<file path="src/rtl/iq_unpack_pkg.sv">
// Shared types and arithmetic for the iq_unpack byte-stream deframer.
package iq_unpack_pkg;

    typedef enum logic {
        S_READ  = 1'b0,
        S_WRITE = 1'b1
    } iq_unpack_state_t;

    // Sign-extend an in_width-bit sample, shift left by bits, keep out_width LSBs (wraps).
    function automatic logic [63:0] quantize_sext(input logic [63:0] sample,
                                                  input int in_width,
                                                  input int out_width,
                                                  input int bits);
        logic signed [63:0] ext;
        logic [63:0]        shifted;
        logic [63:0]        mask;
        ext     = $signed(sample << (64 - in_width));
        ext     = ext >>> (64 - in_width);
        shifted = ext << bits;
        mask    = {64{1'b1}} >> (64 - out_width);
        return shifted & mask;
    endfunction

endpackage

</file>
<file path="src/rtl/iq_sample_assembler.sv">
// Per-channel sample register: writes one byte into a selected byte slot per load.
module iq_sample_assembler
    import iq_unpack_pkg::*;
#(
    parameter int BYTE_SIZE        = 8,
    parameter int BYTES_PER_SAMPLE = 2,
    parameter int SLOT_W           = 1
) (
    input  logic                                  clock,
    input  logic                                  reset,
    input  logic [BYTE_SIZE-1:0]                  byte_i,
    input  logic [SLOT_W-1:0]                     slot_i,
    input  logic                                  load_i,
    input  logic                                  clear_i,
    output logic [BYTES_PER_SAMPLE*BYTE_SIZE-1:0] sample_o
);

    logic [BYTES_PER_SAMPLE*BYTE_SIZE-1:0] sample_q, sample_d;

    always_comb begin
        sample_d = sample_q;
        if (clear_i) begin
            sample_d = '0;
        end else if (load_i) begin
            for (int s = 0; s < BYTES_PER_SAMPLE; s++) begin
                if (slot_i == SLOT_W'(s)) begin
                    sample_d[s*BYTE_SIZE +: BYTE_SIZE] = byte_i;
                end
            end
        end
    end

    always_ff @(posedge clock or posedge reset) begin
        if (reset) begin
            sample_q <= '0;
        end else begin
            sample_q <= sample_d;
        end
    end

    assign sample_o = sample_q;

endmodule

</file>
<file path="src/rtl/iq_unpack.sv">
// Deframes interleaved multi-channel sample bytes from a FWFT FIFO and writes
// one quantized word per channel to the downstream FIFOs in a single cycle.
module iq_unpack
    import iq_unpack_pkg::*;
#(
    parameter int DATA_SIZE        = 32,
    parameter int BYTE_SIZE        = 8,
    parameter int BYTES_PER_SAMPLE = 2,
    parameter int NUM_CH           = 2,
    parameter int BITS             = 10
) (
    input  logic                          clock,
    input  logic                          reset,
    input  logic [BYTE_SIZE-1:0]          in_dout,
    input  logic                          in_empty,
    output logic                          in_rd_en,
    input  logic                          big_endian,
    input  logic [NUM_CH-1:0]             out_full,
    output logic                          out_wr_en,
    output logic [NUM_CH*DATA_SIZE-1:0]   out_data,
    output logic [31:0]                   frame_count
);

    localparam int SW = BYTES_PER_SAMPLE * BYTE_SIZE;
    localparam int BW = (BYTES_PER_SAMPLE > 1) ? $clog2(BYTES_PER_SAMPLE) : 1;
    localparam int CW = (NUM_CH > 1) ? $clog2(NUM_CH) : 1;
    localparam logic [BW-1:0] BYTE_LAST = BW'(BYTES_PER_SAMPLE - 1);
    localparam logic [CW-1:0] CH_LAST   = CW'(NUM_CH - 1);

    iq_unpack_state_t state_q, state_d;
    logic [BW-1:0]    byte_idx_q, byte_idx_d;
    logic [CW-1:0]    ch_idx_q, ch_idx_d;
    logic             frame_be_q, frame_be_d;
    logic [31:0]      frame_count_q, frame_count_d;
    logic             first_byte, be_now, load, clear;
    logic [BW-1:0]    slot;

    // The first byte of a frame uses the live select; later bytes use the latched one.
    assign first_byte = (byte_idx_q == '0) && (ch_idx_q == '0);
    assign be_now     = first_byte ? big_endian : frame_be_q;
    assign slot       = be_now ? (BYTE_LAST - byte_idx_q) : byte_idx_q;

    always_comb begin
        state_d       = state_q;
        byte_idx_d    = byte_idx_q;
        ch_idx_d      = ch_idx_q;
        frame_be_d    = frame_be_q;
        frame_count_d = frame_count_q;
        in_rd_en      = 1'b0;
        out_wr_en     = 1'b0;
        load          = 1'b0;
        clear         = 1'b0;
        case (state_q)
            S_READ: begin
                if (!in_empty && !reset) begin
                    in_rd_en = 1'b1;
                    load     = 1'b1;
                    if (first_byte) begin
                        frame_be_d = big_endian;
                    end
                    if (byte_idx_q == BYTE_LAST) begin
                        byte_idx_d = '0;
                        if (ch_idx_q == CH_LAST) begin
                            ch_idx_d = '0;
                            state_d  = S_WRITE;
                        end else begin
                            ch_idx_d = ch_idx_q + 1'b1;
                        end
                    end else begin
                        byte_idx_d = byte_idx_q + 1'b1;
                    end
                end
            end
            S_WRITE: begin
                if (out_full == '0) begin
                    out_wr_en     = 1'b1;
                    frame_count_d = frame_count_q + 32'd1;
                    state_d       = S_READ;
                end
            end
            default: begin
                state_d    = S_READ;
                byte_idx_d = '0;
                ch_idx_d   = '0;
                clear      = 1'b1;
            end
        endcase
    end

    always_ff @(posedge clock or posedge reset) begin
        if (reset) begin
            state_q       <= S_READ;
            byte_idx_q    <= '0;
            ch_idx_q      <= '0;
            frame_be_q    <= 1'b0;
            frame_count_q <= '0;
        end else begin
            state_q       <= state_d;
            byte_idx_q    <= byte_idx_d;
            ch_idx_q      <= ch_idx_d;
            frame_be_q    <= frame_be_d;
            frame_count_q <= frame_count_d;
        end
    end

    assign frame_count = frame_count_q;

    for (genvar c = 0; c < NUM_CH; c++) begin : g_ch
        logic [SW-1:0] sample;

        iq_sample_assembler #(
            .BYTE_SIZE        (BYTE_SIZE),
            .BYTES_PER_SAMPLE (BYTES_PER_SAMPLE),
            .SLOT_W           (BW)
        ) u_asm (
            .clock    (clock),
            .reset    (reset),
            .byte_i   (in_dout),
            .slot_i   (slot),
            .load_i   (load && (ch_idx_q == CW'(c))),
            .clear_i  (clear),
            .sample_o (sample)
        );

        assign out_data[c*DATA_SIZE +: DATA_SIZE] =
            DATA_SIZE'(quantize_sext(64'(sample), SW, DATA_SIZE, BITS));
    end

endmodule

</file>
<file path="config.mk">
export PLATFORM = asap7
export DESIGN_NAME = iq_unpack
export DESIGN_NICKNAME = d
export VERILOG_FILES = /design/src/rtl/iq_unpack_pkg.sv /design/src/rtl/iq_sample_assembler.sv /design/src/rtl/iq_unpack.sv
export SDC_FILE = /design/constraint.sdc
export NUM_CORES = 1
export LEC_CHECK = 0
export BUFFER_PORTS_ARGS = -buffer_cell BUFx3_ASAP7_75t_R
export CORE_MARGIN = 0.75
export CORE_UTILIZATION = 27
export CORNER = TC
export CTS_CLUSTER_SIZE = 8
export DETAILED_ROUTE_END_ITERATION = 6
export PLACE_DENSITY_LB_ADDON = 0.3
export REMOVE_ABC_BUFFERS = 1
export SLEW_MARGIN = 20
export SYNTH_ARGS = -nofsm -noshare
export SYNTH_HDL_FRONTEND = slang
export SYNTH_HIERARCHICAL = 1
export SYNTH_MINIMUM_KEEP_SIZE = 0
export SYNTH_SLANG_ARGS = --single-unit
export TNS_END_PERCENT = 1
</file>
<file path="constraint.sdc">
# times in ps, capacitances in fF
create_clock -name clock -period 450 [get_ports clock]
set_input_delay 90 -clock clock [delete_from_list [all_inputs] [get_ports clock]]
set_output_delay 90 -clock clock [all_outputs]
set_load 5 [all_outputs]
</file>
### After elaboration in Yosys (flattened, before gate mapping)

Index checks and enable logic that the tools add are counted.
W data, S select, Z words.

* mux-type cells: 13
* bitwise operators: 4
* add/sub/neg operators: 4
* reductions and logical operators: 14

Operators with widths (number)
* $add A32 B1 Y32 const B: 1
* $mux W1: 12
* $reduce_and A2 Y1: 6
* $logic_and A1 B1 Y1: 4
* $not A1 Y1: 4
* $reduce_and A3 Y1: 1
* $add A1 B1 Y1 const B: 2
* $logic_not A1 Y1: 2
* $logic_not A2 Y1: 1
* $pmux W1 S2: 1
* $sub A1 B1 Y1 const A: 1

* logic and storage cells: 44
* input bits: 14
* output and inout bits: 98
* register bits after elaboration: 68

### Longest topological paths before layout

Gate-level depths: netlist of the first run.

* depth after elaboration: 6
* mapped depth: 7
* mapped depth without buffers: 6

### Modules after synthesis

Netlist of the first run, hierarchy kept.

Modules (own cells, without submodules)
* iq_unpack: cells each 202, area each 28.125 µm², times used 1
* iq_sample_assembler: cells each 90, area each 12.860 µm², times used 2

### Least setup slack after synthesis of the first run

Ideal clock, no wire load.

* path kind: input to register
* from: in out_full[1]
* to: reg frame_count_q[18], in the netlist frame_count[18]
* stages: 5
* setup slack: 99.3 ps
* data required time: 423.2 ps
* arrival: 323.9 ps
* cell sequence: OR5x1 OR4x2 OR5x1 OR3x1 AOI21x1

* word-level cells in the longest chain between the ends: 2

RTL lines
* from (decl): RTL line iq_unpack.sv:18 `input logic [NUM_CH-1:0] out_full,`
* $logic_not A2 Y1: RTL line iq_unpack.sv:75 `if (out_full == '0) begin`
* $reduce_and A2 Y1 (no line)
* to (signal assigned): RTL line iq_unpack.sv:102 `frame_count_q <= frame_count_d;`
* to (decl): RTL line iq_unpack.sv:34 `logic [31:0] frame_count_q, frame_count_d;`

No other way between the ends.
A chain may end at the register's enable or synchronous reset.

### Final worst setup path of the first run

* from: reg ch_idx_q
* to: reg g_ch[0].u_asm.sample_q[5]

* word-level cells in the longest chain between the ends: 6
* elaborated cells on any way between the ends: 7
* those cells by class: 2 x mux; 2 x bitwise; 3 x reduce/logical

RTL lines
* from (decl): RTL line iq_unpack.sv:32 `logic [CW-1:0] ch_idx_q, ch_idx_d;`
* from (signal assigned): RTL line iq_unpack.sv:100 `ch_idx_q <= ch_idx_d;`
* $not A1 Y1: RTL line iq_unpack.sv:39 `assign first_byte = (byte_idx_q == '0) && (ch_idx_q == '0);`
* $logic_and A1 B1 Y1: RTL line iq_unpack.sv:39
* $mux W1
* $mux W1: RTL line iq_unpack.sv:41 `assign slot = be_now ? (BYTE_LAST - byte_idx_q) : byte_idx_q;`
* via slot: RTL line iq_unpack.sv:36 `logic [BW-1:0] slot;`
* $not A1 Y1 (no line)
* $reduce_and A2 Y1 (no line)
* to (signal assigned): RTL line iq_sample_assembler.sv:37 `sample_q <= sample_d;`
* to (decl): RTL line iq_sample_assembler.sv:18 `logic [BYTES_PER_SAMPLE*BYTE_SIZE-1:0] sample_q, sample_d;`

The timed path passes the listed nets, and every way through them passes these cells.

==> results of run 1 <==
## Yosys cell counts (all sizes together)
cell type | count | area [um^2]
OA21 | 19 | 1.94
AND3 | 19 | 1.66
AND2 | 10 | 1.05
AO21 | 24 | 2.30
OR4 | 9 | 0.933
OR3 | 13 | 1.14
AND5 | 1 | 0.117
TIEHI | 3 | 0.131
OR5 | 2 | 0.233
TIELO | 1 | 0.0437
OAI21 | 4 | 0.467
XNOR2 | 22 | 3.54
AOI21 | 3 | 0.350
OA211 | 3 | 0.350
AND4 | 14 | 1.55
DFFASRHQN | 68 | 25.8
INV | 78 | 3.76
OR2 | 4 | 0.350
NAND2 | 3 | 0.379
NOR3 | 1 | 0.160
BUF | 43 | 4.29
NOR2 | 38 | 3.32
## layout make-up
cell class	count	area, um^2	share of cell area (%)
clock inverters	1	0.0729	0.110
flip-flops and latches	68	25.8	39.0
multi-input cells	189	19.8	30.0
inverters	78	3.76	5.69
repair buffers	92	8.05	12.2
well taps	104	3.03	4.59
tie cells	90	3.94	5.96
clock buffers	14	1.59	2.41
## worst max path at each step
stage / to / slack (ps) / depth (start not counted)
2_1_floorplan: frame_count[18] / 99 / 5
3_3_place_gp: frame_count[18] / 71 / 6
3_5_place_dp: frame_count[18] / 69 / 6
4_1_cts: g_ch[0].u_asm/sample_o[5] / 103 / 6
5_1_grt: g_ch[0].u_asm/sample_o[5] / 90 / 6
6_report: g_ch[0].u_asm/sample_o[5] / 101 / 6
## critical path: stages (launching register included)
cell         delay, ps
DFFASRHQNx1         75
INVx1               30
OA211x2             33
AO21x1              81
INVx3               39
NAND2x2             34
OA211x2             36
## layer usage
| layer | global-route usage [%] | vias to the layer above | wire length [um] |
|---|---|---|---|
| M7 | 0 | - | 0 |
| M6 | 0 | 0 | 0 |
| M5 | 1.88 | 0 | 37 |
| M4 | 2.70 | 40 | 109 |
| M3 | 10.1 | 208 | 476 |
| M2 | 12.5 | 1921 | 446 |
| M1 | - | 1367 | - |
## cells by family after synthesis
family                 after synthesis
XOR/XNOR                            22
AND/OR/NAND/NOR                    114
other                                4
buffers and inverters              121
flip-flops                          68
AO/OA/AOI/OAI                       53
## registers in the layout (all words and copies together), names as in the netlist
signal               count
byte_idx_q               1
ch_idx_q                 1
frame_be_q               1
frame_count             32
g_ch.u_asm/sample_o     32
state_q                  1
## placed cells by master (no fill, tap or decap), types with 2 or more instances in the layout
cell,n
NOR2x1,38
INVx3,3
INVx1,74
TIELOx1,22
INVx11,2
BUFx3,92
BUFx4,9
AND4x2,8
XNOR2x2,21
OR2x2,4
BUFx2,2
BUFx8,3
AND4x1,6
OA21x2,19
AOI21x1,3
OAI21x1,4
NAND2x2,2
OR5x1,2
AND3x1,19
OR4x1,8
AND2x4,3
AO21x2,14
OA211x2,3
OR3x1,13
AO21x1,10
DFFASRHQNx1,68
TIEHIx1,68
AND2x2,7
## through the flow
| stage | hold WS, ps | std cells | area, um^2 | util, % |
|---|---|---|---|---|
| final | 50.1 | 636 | 66.1 | 33.4 |
| after global routing | 43.4 | 636 | 66.1 | 33.4 |
| after CTS | 46.4 | 636 | 66.1 | 33.4 |
| after detailed placement | 62.8 | 621 | 64.4 | 32.5 |
| after floorplan | 59.3 | 425 | 53.3 | - |
| after global placement | 64.2 | 621 | 64.4 | 32.5 |
## report_power, final
group          leakage, nW  total [mW]  internal (mW)  switching [mW]
logic                 40.1       0.200         0.0743           0.125
registers             10.9       0.179          0.158          0.0212
clock network         2.00       0.123         0.0632          0.0597
==> reports/results.ini, run 1 <==
[sta]
finalHoldViolations=0
rsz0062_at_grt=false
slew_viol_final=0
final.setup.tns_ps=0
worst_slew_pin_slew_ps=179
min_period_over_period_pct=77.6
post-route-min-period_ps=349
layout_setup_ws_ps=101
clock_skew_ps=3.49
clock.fmax_ghz=2.86
setup_viol=0
slew_headroom_pct=44.1

[detailed_routing]
wl_per_cell_um=1.68
drc=0
vias=3536
vias_per_cell=5.56
finalWirelength_um=1070
drt-initial-drc-count=80
ant_nets=0
dr.pass1.iters=3

[cts]
cts_tree=done
clock-root-buffer=BUFx4
clock_sinks=68
cts_buffers=9
cts_hold_buf=0
cts-resized-gates=0
clk_path_buf_depth=2
post-cts-setup-buffers=0
path_clk_slew_ps=21
h-tree-depth=3
clock_latency_ps=62

[place]
place_hpwl_um=826
port_buffers=91
gp_congestion=0.524
place_ws_ps=69.4

[worst_setup_path]
crit_path_start=ch_idx_q
r2r-end=g_ch[0].u_asm/sample_o[5]
cp.required_ps=495
r2r_cells=6
end_kind=flip-flop
critical_path_class=reg2reg
startpoint_type=flip-flop
rrSetupSlack_ps=101
crit_fanout=20
worstPathArrival_ps=394
regToRegStartpoint=ch_idx_q

[worst_hold_path]
holdPathEnd=frame_be_q
min_from=big_endian
hold_path.class=in2reg
hold_depth=2

[die]
initial_core_util_pct=27.2
rows=52
io-pin-count=112
die_h_um=15.6
core_um2=198
dieArea_um2=244
die-width_um=15.6

[final_layout]
drive_gt1_share_pct=36.3
nets=542
final.fill_count=964
area.growth.synth_to_final_pct=22.7
antennaDiodeCount=0

[power_and_ir_drop]
leakage_nw=53.0
power_density_nw_per_um2=7590
ir_drop_mv=1.90
total_power_uw=501

[global_route]
track_usage_pct=5.51
grt_overflow=0
first_global_vias=3374
grt_max_degree=22
grt_pass1_wl_um=1690

[synth]
syn_inst=382
yosysWarnings=34
synth-seq-area-share_pct=47.9
yosys.area_share.simple_pct=20.2
synth-xor-area-share_pct=6.58
synth_comb_area_leader=simple AND/OR/NAND/NOR gates
synth-compound-area-share_pct=10.0
ys_types=34
synth-adder-area-share_pct=0
ys_ff_latch=68
syn_area_um2=53.8
avgSynthCellArea_um2=0.141

[run_status]
outcome=completed

[run]
drv_cap=0

(Power assumes the default switching activity.)
==> inputs of run 2 (changes only) <==
==> constraint.sdc (replaced) <==
# times in ps, capacitances in fF
create_clock -name clock -period 320 [get_ports clock]
set_input_delay 64 -clock clock [delete_from_list [all_inputs] [get_ports clock]]
set_output_delay 64 -clock clock [all_outputs]
set_load 5 [all_outputs]
==> run 2 against run 1 <==
Via count is 4.2% higher; setup slack worse by 93 ps; worst hold slack worse by 26 ps; largest cell class unchanged; die area stayed put.
==> reports/results.ini, run 2 (synthesis results as in run 1) <==
[run_status]
outcome=completed

[sta]
rsz0062_at_grt=false
min_period_over_period_pct=97.8  ; +20 points
slew_viol_final=0  ; unchanged
worst_slew_pin_slew_ps=142  ; -36.8 ps
finalHoldViolations=0  ; unchanged
post-route-min-period_ps=313  ; -36.6 ps
final.setup.tns_ps=0  ; unchanged
clock.fmax_ghz=3.20  ; +12%
clock_skew_ps=4.75  ; +1.25 ps
slew_headroom_pct=55.6  ; +11 points
layout_setup_ws_ps=7.20  ; -93.4 ps
setup_viol=0  ; unchanged

[detailed_routing]
drt-m2-wl_um=433  ; -2.9%
ant_nets=0  ; unchanged
vias=3683  ; +4.2%
wl_m3_um=503  ; +5.7%
vias_per_cell=5.57  ; +0.22%
dr.pass1.iters=3  ; unchanged
wl_m4_um=135  ; +24%
drc=0  ; unchanged
top_layer_used=M5
wl_per_cell_um=1.67  ; -0.63%
finalWirelength_um=1100  ; +3.3%
drt-initial-drc-count=87  ; +8.8%

[final_layout]
layout_commonest_cell=BUFx3
drive_gt1_share_pct=39.3  ; +3.0 points
final_cell_mix=BUFx3, INVx1, DFFASRHQNx1, TIEHIx1, NOR2x1
nets=566  ; +4.4%
fin_cells=661  ; +3.9%
area.growth.synth_to_final_pct=26.9
antennaDiodeCount=0  ; unchanged
final.fill_count=979  ; +1.6%

[cts]
h-tree-depth=3  ; unchanged
cts_buffers=9  ; unchanged
clk_path_buf_depth=2  ; unchanged
path_clk_slew_ps=21  ; about the same
clock_latency_ps=63  ; about the same
clock_sinks=68  ; unchanged
cts_hold_buf=0  ; unchanged
clock-root-buffer=BUFx4
post-cts-setup-buffers=0  ; unchanged
cts_tree=done
cts-resized-gates=0  ; unchanged

[place]
dp_cells=645  ; +3.9%
place_hpwl_um=861  ; +4.2%
gp_congestion=0.532  ; +1.5%
place_ws_ps=-4.32  ; -73.7 ps
port_buffers=91  ; unchanged

[global_route]
track_usage_pct=5.69  ; +0.18 points
first_global_vias=3613  ; +7.1%
grt_pass1_wl_um=1770  ; +5.0%
grt_overflow=0  ; unchanged
grt_max_degree=37  ; +68%

[worst_setup_path]
cp.required_ps=369  ; -126 ps
worstPathArrival_ps=361  ; -33 ps
crit_fanout=4  ; -80%
end_kind=flip-flop
r2r_cells=6  ; unchanged
startpoint_type=flip-flop
critical_path_class=reg2reg

[run]
drv_cap=0  ; unchanged

[power_and_ir_drop]
total_power_uw=733  ; +46%
leakage_nw=57.0  ; +7.5%
ir_drop_mv=2.65  ; +39%
power_density_nw_per_um2=10700  ; +41%

[die]
io-pin-count=112  ; unchanged
die-width_um=15.6  ; unchanged
rows=52  ; unchanged
core_um2=198  ; unchanged
die_h_um=15.6  ; unchanged
dieArea_um2=244  ; unchanged
initial_core_util_pct=27.2  ; unchanged

[worst_hold_path]
hold_depth=2  ; unchanged
hold_path.class=in2reg

-- run 2: cell count changes in the layout (fill, tap and decap cells not counted), sizes merged --
cell  previous run  this run
BUF            106       132
INV             79        78
-- run 2: worst max-delay path, cell delays in order, from the launching register on --
cell and delay (ps):
DFFASRHQNx1 73, OR5x1 58, OR4x1 53, BUFx3 30
NOR3x1 14, AND5x1 44, XNOR2x2 25
-- run 2: metal layers --
metal / vias to the layer above / track usage (%)
M7: - / 0
M6: 0 / 0
M1: 1416 / -
M2: 2008 / 12.4
M4: 41 / 3.38
M5: 0 / 1.53
M3: 218 / 10.7
-- run 2: area by class of cell --
| type | count | area [um^2] | share of cell area [%] |
|---|---|---|---|
| clock buffer | 16 | 1.79 | 2.63 |
| inverter | 78 | 3.76 | 5.51 |
| multi-input combinational | 189 | 19.9 | 29.1 |
| sequential | 68 | 25.8 | 37.7 |
| tap | 104 | 3.03 | 4.44 |
| tie | 90 | 3.94 | 5.76 |
| timing repair buffer | 116 | 10.1 | 14.9 |
-- run 2: final timing paths --
kind,start,to,slack [ps]
setup reg to reg,state_q,frame_count[28],7
setup / recovery,state_q,frame_count[28],7
max in group asynchronous,reset,frame_count[6],247
min in group asynchronous,reset,g_ch[1].u_asm/sample_o[5],33
hold / removal,big_endian,frame_be_q,25
hold reg to reg,frame_count[18],frame_count[18],65
-- run 2: through the flow --
stage | cell area (um^2) | hold WS [ps] | utilization [%]
after floorplan | 53.3 | 59.3 | -
after global placement | 66.5 | 65.5 | 33.6
after detailed placement | 66.5 | 65.5 | 33.6
after CTS | 68.3 | 20.8 | 34.5
after global routing | 68.3 | 18.5 | 34.5
final | 68.3 | 24.6 | 34.5
-- run 2: power by group --
part | internal [mW] | total (mW) | switching (mW)
clock network | 0.0989 | 0.183 | 0.0843
logic | 0.118 | 0.302 | 0.183
registers | 0.221 | 0.248 | 0.0263
total | 0.439 | 0.733 | 0.294
==> inputs of run 3 (changes only) <==
--- a/config.mk
+++ b/config.mk
@@ -5,6 +5,7 @@
 export SDC_FILE = /design/constraint.sdc
 export NUM_CORES = 1
 export LEC_CHECK = 0
+export ABC_AREA = 1
 export BUFFER_PORTS_ARGS = -buffer_cell BUFx3_ASAP7_75t_R
 export CORE_MARGIN = 0.75
 export CORE_UTILIZATION = 27
==> run 3 against run 2 <==
Register-to-register slack gained 40 ps; core utilization shrank 0.56 points; count of clock-buffer cells in the layout shrank 6; design area grew 7.6%; synthesized cell count grew 19%; combinational power shrank 4%; setup slack gained 13 ps; sequential power shrank 2%; power shrank 3.0%; area after synthesis grew 11%; critical path depth shrank 2.
==> reports/results.ini, run 3 <==
[cts]
cts-resized-gates=0  ; unchanged
cts_tree=done
h-tree-depth=3  ; unchanged
clock_sinks=68  ; unchanged
clock-root-buffer=BUFx4
clk_path_buf_depth=2  ; unchanged
clock_latency_ps=63  ; about the same
cts_hold_buf=0  ; unchanged
cts_buffers=9  ; unchanged
post-cts-setup-buffers=0  ; unchanged
path_clk_slew_ps=24  ; +3 ps

[synth]
ys_types=24  ; -29%
ys_top_cells_by_area=DFFASRHQNx1, NOR2x1, NAND2x1
ys_ff_latch=68  ; unchanged
async_reset_ff_share_pct=100  ; unchanged
yosys.area.top_type_share_pct=43.2  ; -4.6 points
yosysWarnings=34  ; unchanged
syn_inst=456  ; +19%
synth-seq-area-share_pct=43.2  ; -4.6 points
synthTopCellsByCount=INVx1, DFFASRHQNx1, NOR2x1
synth_top_area_cell=DFFASRHQNx1
synth_most_common_cell=INVx1
ys.flop_type=DFFASRHQNx1
avgSynthCellArea_um2=0.131  ; -7.2%
syn_area_um2=59.6  ; +11%

[global_route]
grt_overflow=0  ; unchanged
first_global_vias=3804  ; +5.3%
grt_util_m4_pct=2.37  ; -1.0 points
grt_pass1_wl_um=1880  ; +6.2%
m2_usage_pct=12.0  ; -0.44 points
grt_max_degree=37  ; unchanged
use_m3_pct=11.3  ; +0.59 points
grt-busiest-layer=M2
track_usage_pct=5.57  ; -0.12 points

[sta]
layout_setup_ws_ps=20.6  ; +13.4 ps
final.setup.tns_ps=0  ; unchanged
worst_slew_pin_slew_ps=136  ; -6.26 ps
finalHoldViolations=0  ; unchanged
slew_headroom_pct=57.6  ; +2.0 points
rsz0062_at_grt=false
whs_ps=23.5  ; -1.13 ps
min_period_over_period_pct=93.6  ; -4.2 points
clock_skew_ps=3.98  ; -0.771 ps
post-route-min-period_ps=299  ; -13.4 ps
clock.fmax_ghz=3.34  ; +4.5%
slew_viol_final=0  ; unchanged
setup_viol=0  ; unchanged

[worst_setup_path]
regToRegStartpoint=frame_count[1]
worstPathArrival_ps=235  ; -126 ps
critical_path_class=reg2out
startpoint_type=flip-flop
crit_path_start=state_q
crit_fanout=7  ; +3
cp.required_ps=256  ; -113 ps
end_kind=output port

[die]
initial_core_util_pct=27.5  ; +0.33 points
rows=54  ; +3.8%
die-width_um=16.4  ; +4.7%
die_h_um=16.4  ; +4.7%
dieArea_um2=268  ; +9.7%
io-pin-count=112  ; unchanged
core_um2=217  ; +9.4%

[power_and_ir_drop]
power_density_nw_per_um2=9670  ; -9.8%
ir_drop_mv=3.01  ; +13%
leakage_nw=58.0  ; +1.8%
total_power_uw=711  ; -3.0%

[place]
port_buffers=91  ; unchanged
place_hpwl_um=965  ; +12%
dp_cells=709  ; +9.9%
gp_congestion=0.534  ; +0.36%
place_ws_ps=42.5  ; +46.8 ps

[detailed_routing]
ant_nets=0  ; unchanged
finalWirelength_um=1170  ; +5.8%
wl_m3_um=564  ; +12%
vias=3796  ; +3.1%
drt-m2-wl_um=457  ; +5.5%
wl_per_cell_um=1.61  ; -3.5%
drt-initial-drc-count=61  ; -30%
drc=0  ; unchanged
dr.pass1.iters=2  ; -1
wl_m4_um=104  ; -23%
vias_per_cell=5.24  ; -6.0%

[final_layout]
area.growth.synth_to_final_pct=23.3
layout_commonest_cell=INVx1
final.fill_count=1101  ; +12%
final-seq-area_um2=25.8  ; unchanged
antennaDiodeCount=0  ; unchanged
multiInputGateArea_um2=25.8  ; +30%
nets=626  ; +11%
drive_gt1_share_pct=27.4  ; -12 points
fin_cells=725  ; +9.7%
final_cell_mix=INVx1, BUFx3, DFFASRHQNx1, TIEHIx1, NOR2x1

[worst_hold_path]
min_from=out_full[1]
hold_path.class=in2reg

[run]
drv_cap=0  ; unchanged

[run_status]
outcome=completed

-- run 3: changes by cell type after synthesis, sizes merged, moves of 14 or more --
cell,previous run,this run
OA21,19,2
NAND2,3,60
AOI21,3,18
XOR2,0,19
INV,78,106
OAI21,4,35
XNOR2,22,0
AO21,24,2
NOR2,38,70
AND4,14,0
-- run 3: path summary, 6_finish.rpt --
| check | end | slack [ps] | depth (start not counted) |
|---|---|---|---|
| setup / recovery | out_wr_en | 21 | 4 |
| hold / removal | state_q | 23 | 3 |
| setup reg to reg | frame_count[28] | 47 | 6 |
| hold reg to reg | g_ch[1].u_asm/sample_o[6] | 55 | 1 |
| max in group asynchronous | frame_count[31] | 241 | 3 |
| min in group asynchronous | g_ch[0].u_asm/sample_o[8] | 29 | 2 |
-- run 3: through the flow --
| stage | util [%] | instance area (um^2) |
|---|---|---|
| after CTS | 34.0 | 73.5 |
| after detailed placement | 33.2 | 71.8 |
| after floorplan | - | 60.4 |
| final | 34.0 | 73.5 |
| after global placement | 33.2 | 71.8 |
| after global routing | 34.0 | 73.5 |
-- run 3: area by class of cell --
cell class / count / share of cell area, %
Inverter: 106 / 6.60
Sequential cell: 68 / 35.1
Clock buffer: 10 / 1.53
Multi-Input combinational cell: 242 / 35.1
Tap cell: 108 / 4.28
Tie cell: 90 / 5.35
Clock inverter: 6 / 0.773
Timing Repair Buffer: 95 / 11.3
-- run 3: worst max-delay path, stage by stage, from the launching register on --
cell	delay [ps]
DFFASRHQNx1	73
INVx2	19
NAND2x2	30
INVx1	20
BUFx3	28
-- run 3: routing by layer --
| layer | vias up | share of wire, % |
|---|---|---|
| M1 | 1525 | - |
| M2 | 2052 | 39 |
| M3 | 174 | 48 |
| M4 | 45 | 8.9 |
| M5 | 0 | 3.6 |
| M6 | 0 | 0 |
| M7 | - | 0 |
-- run 3: where the power goes --
part	internal [mW]	leakage, nW	switching, mW
Sequential	0.215	10.5	0.0295
Clock	0.0737	2.07	0.102
Combinational	0.100	45.5	0.191
-- run 3: kinds of logic (layout without fill, tap and decap cells) --
| group | count (synthesis) | after routing | synth area share (%) |
|---|---|---|---|
| and+or+nand+nor | 165 | 165 | 26.9 |
| AOI/OAI and AO/OA | 58 | 58 | 11.2 |
| xor gates and xnor gates | 19 | 19 | 5.11 |
| buffers and inverters | 142 | 217 | 13.2 |
| DFF | 68 | 68 | 43.2 |
| other | 4 | 90 | 0.293 |
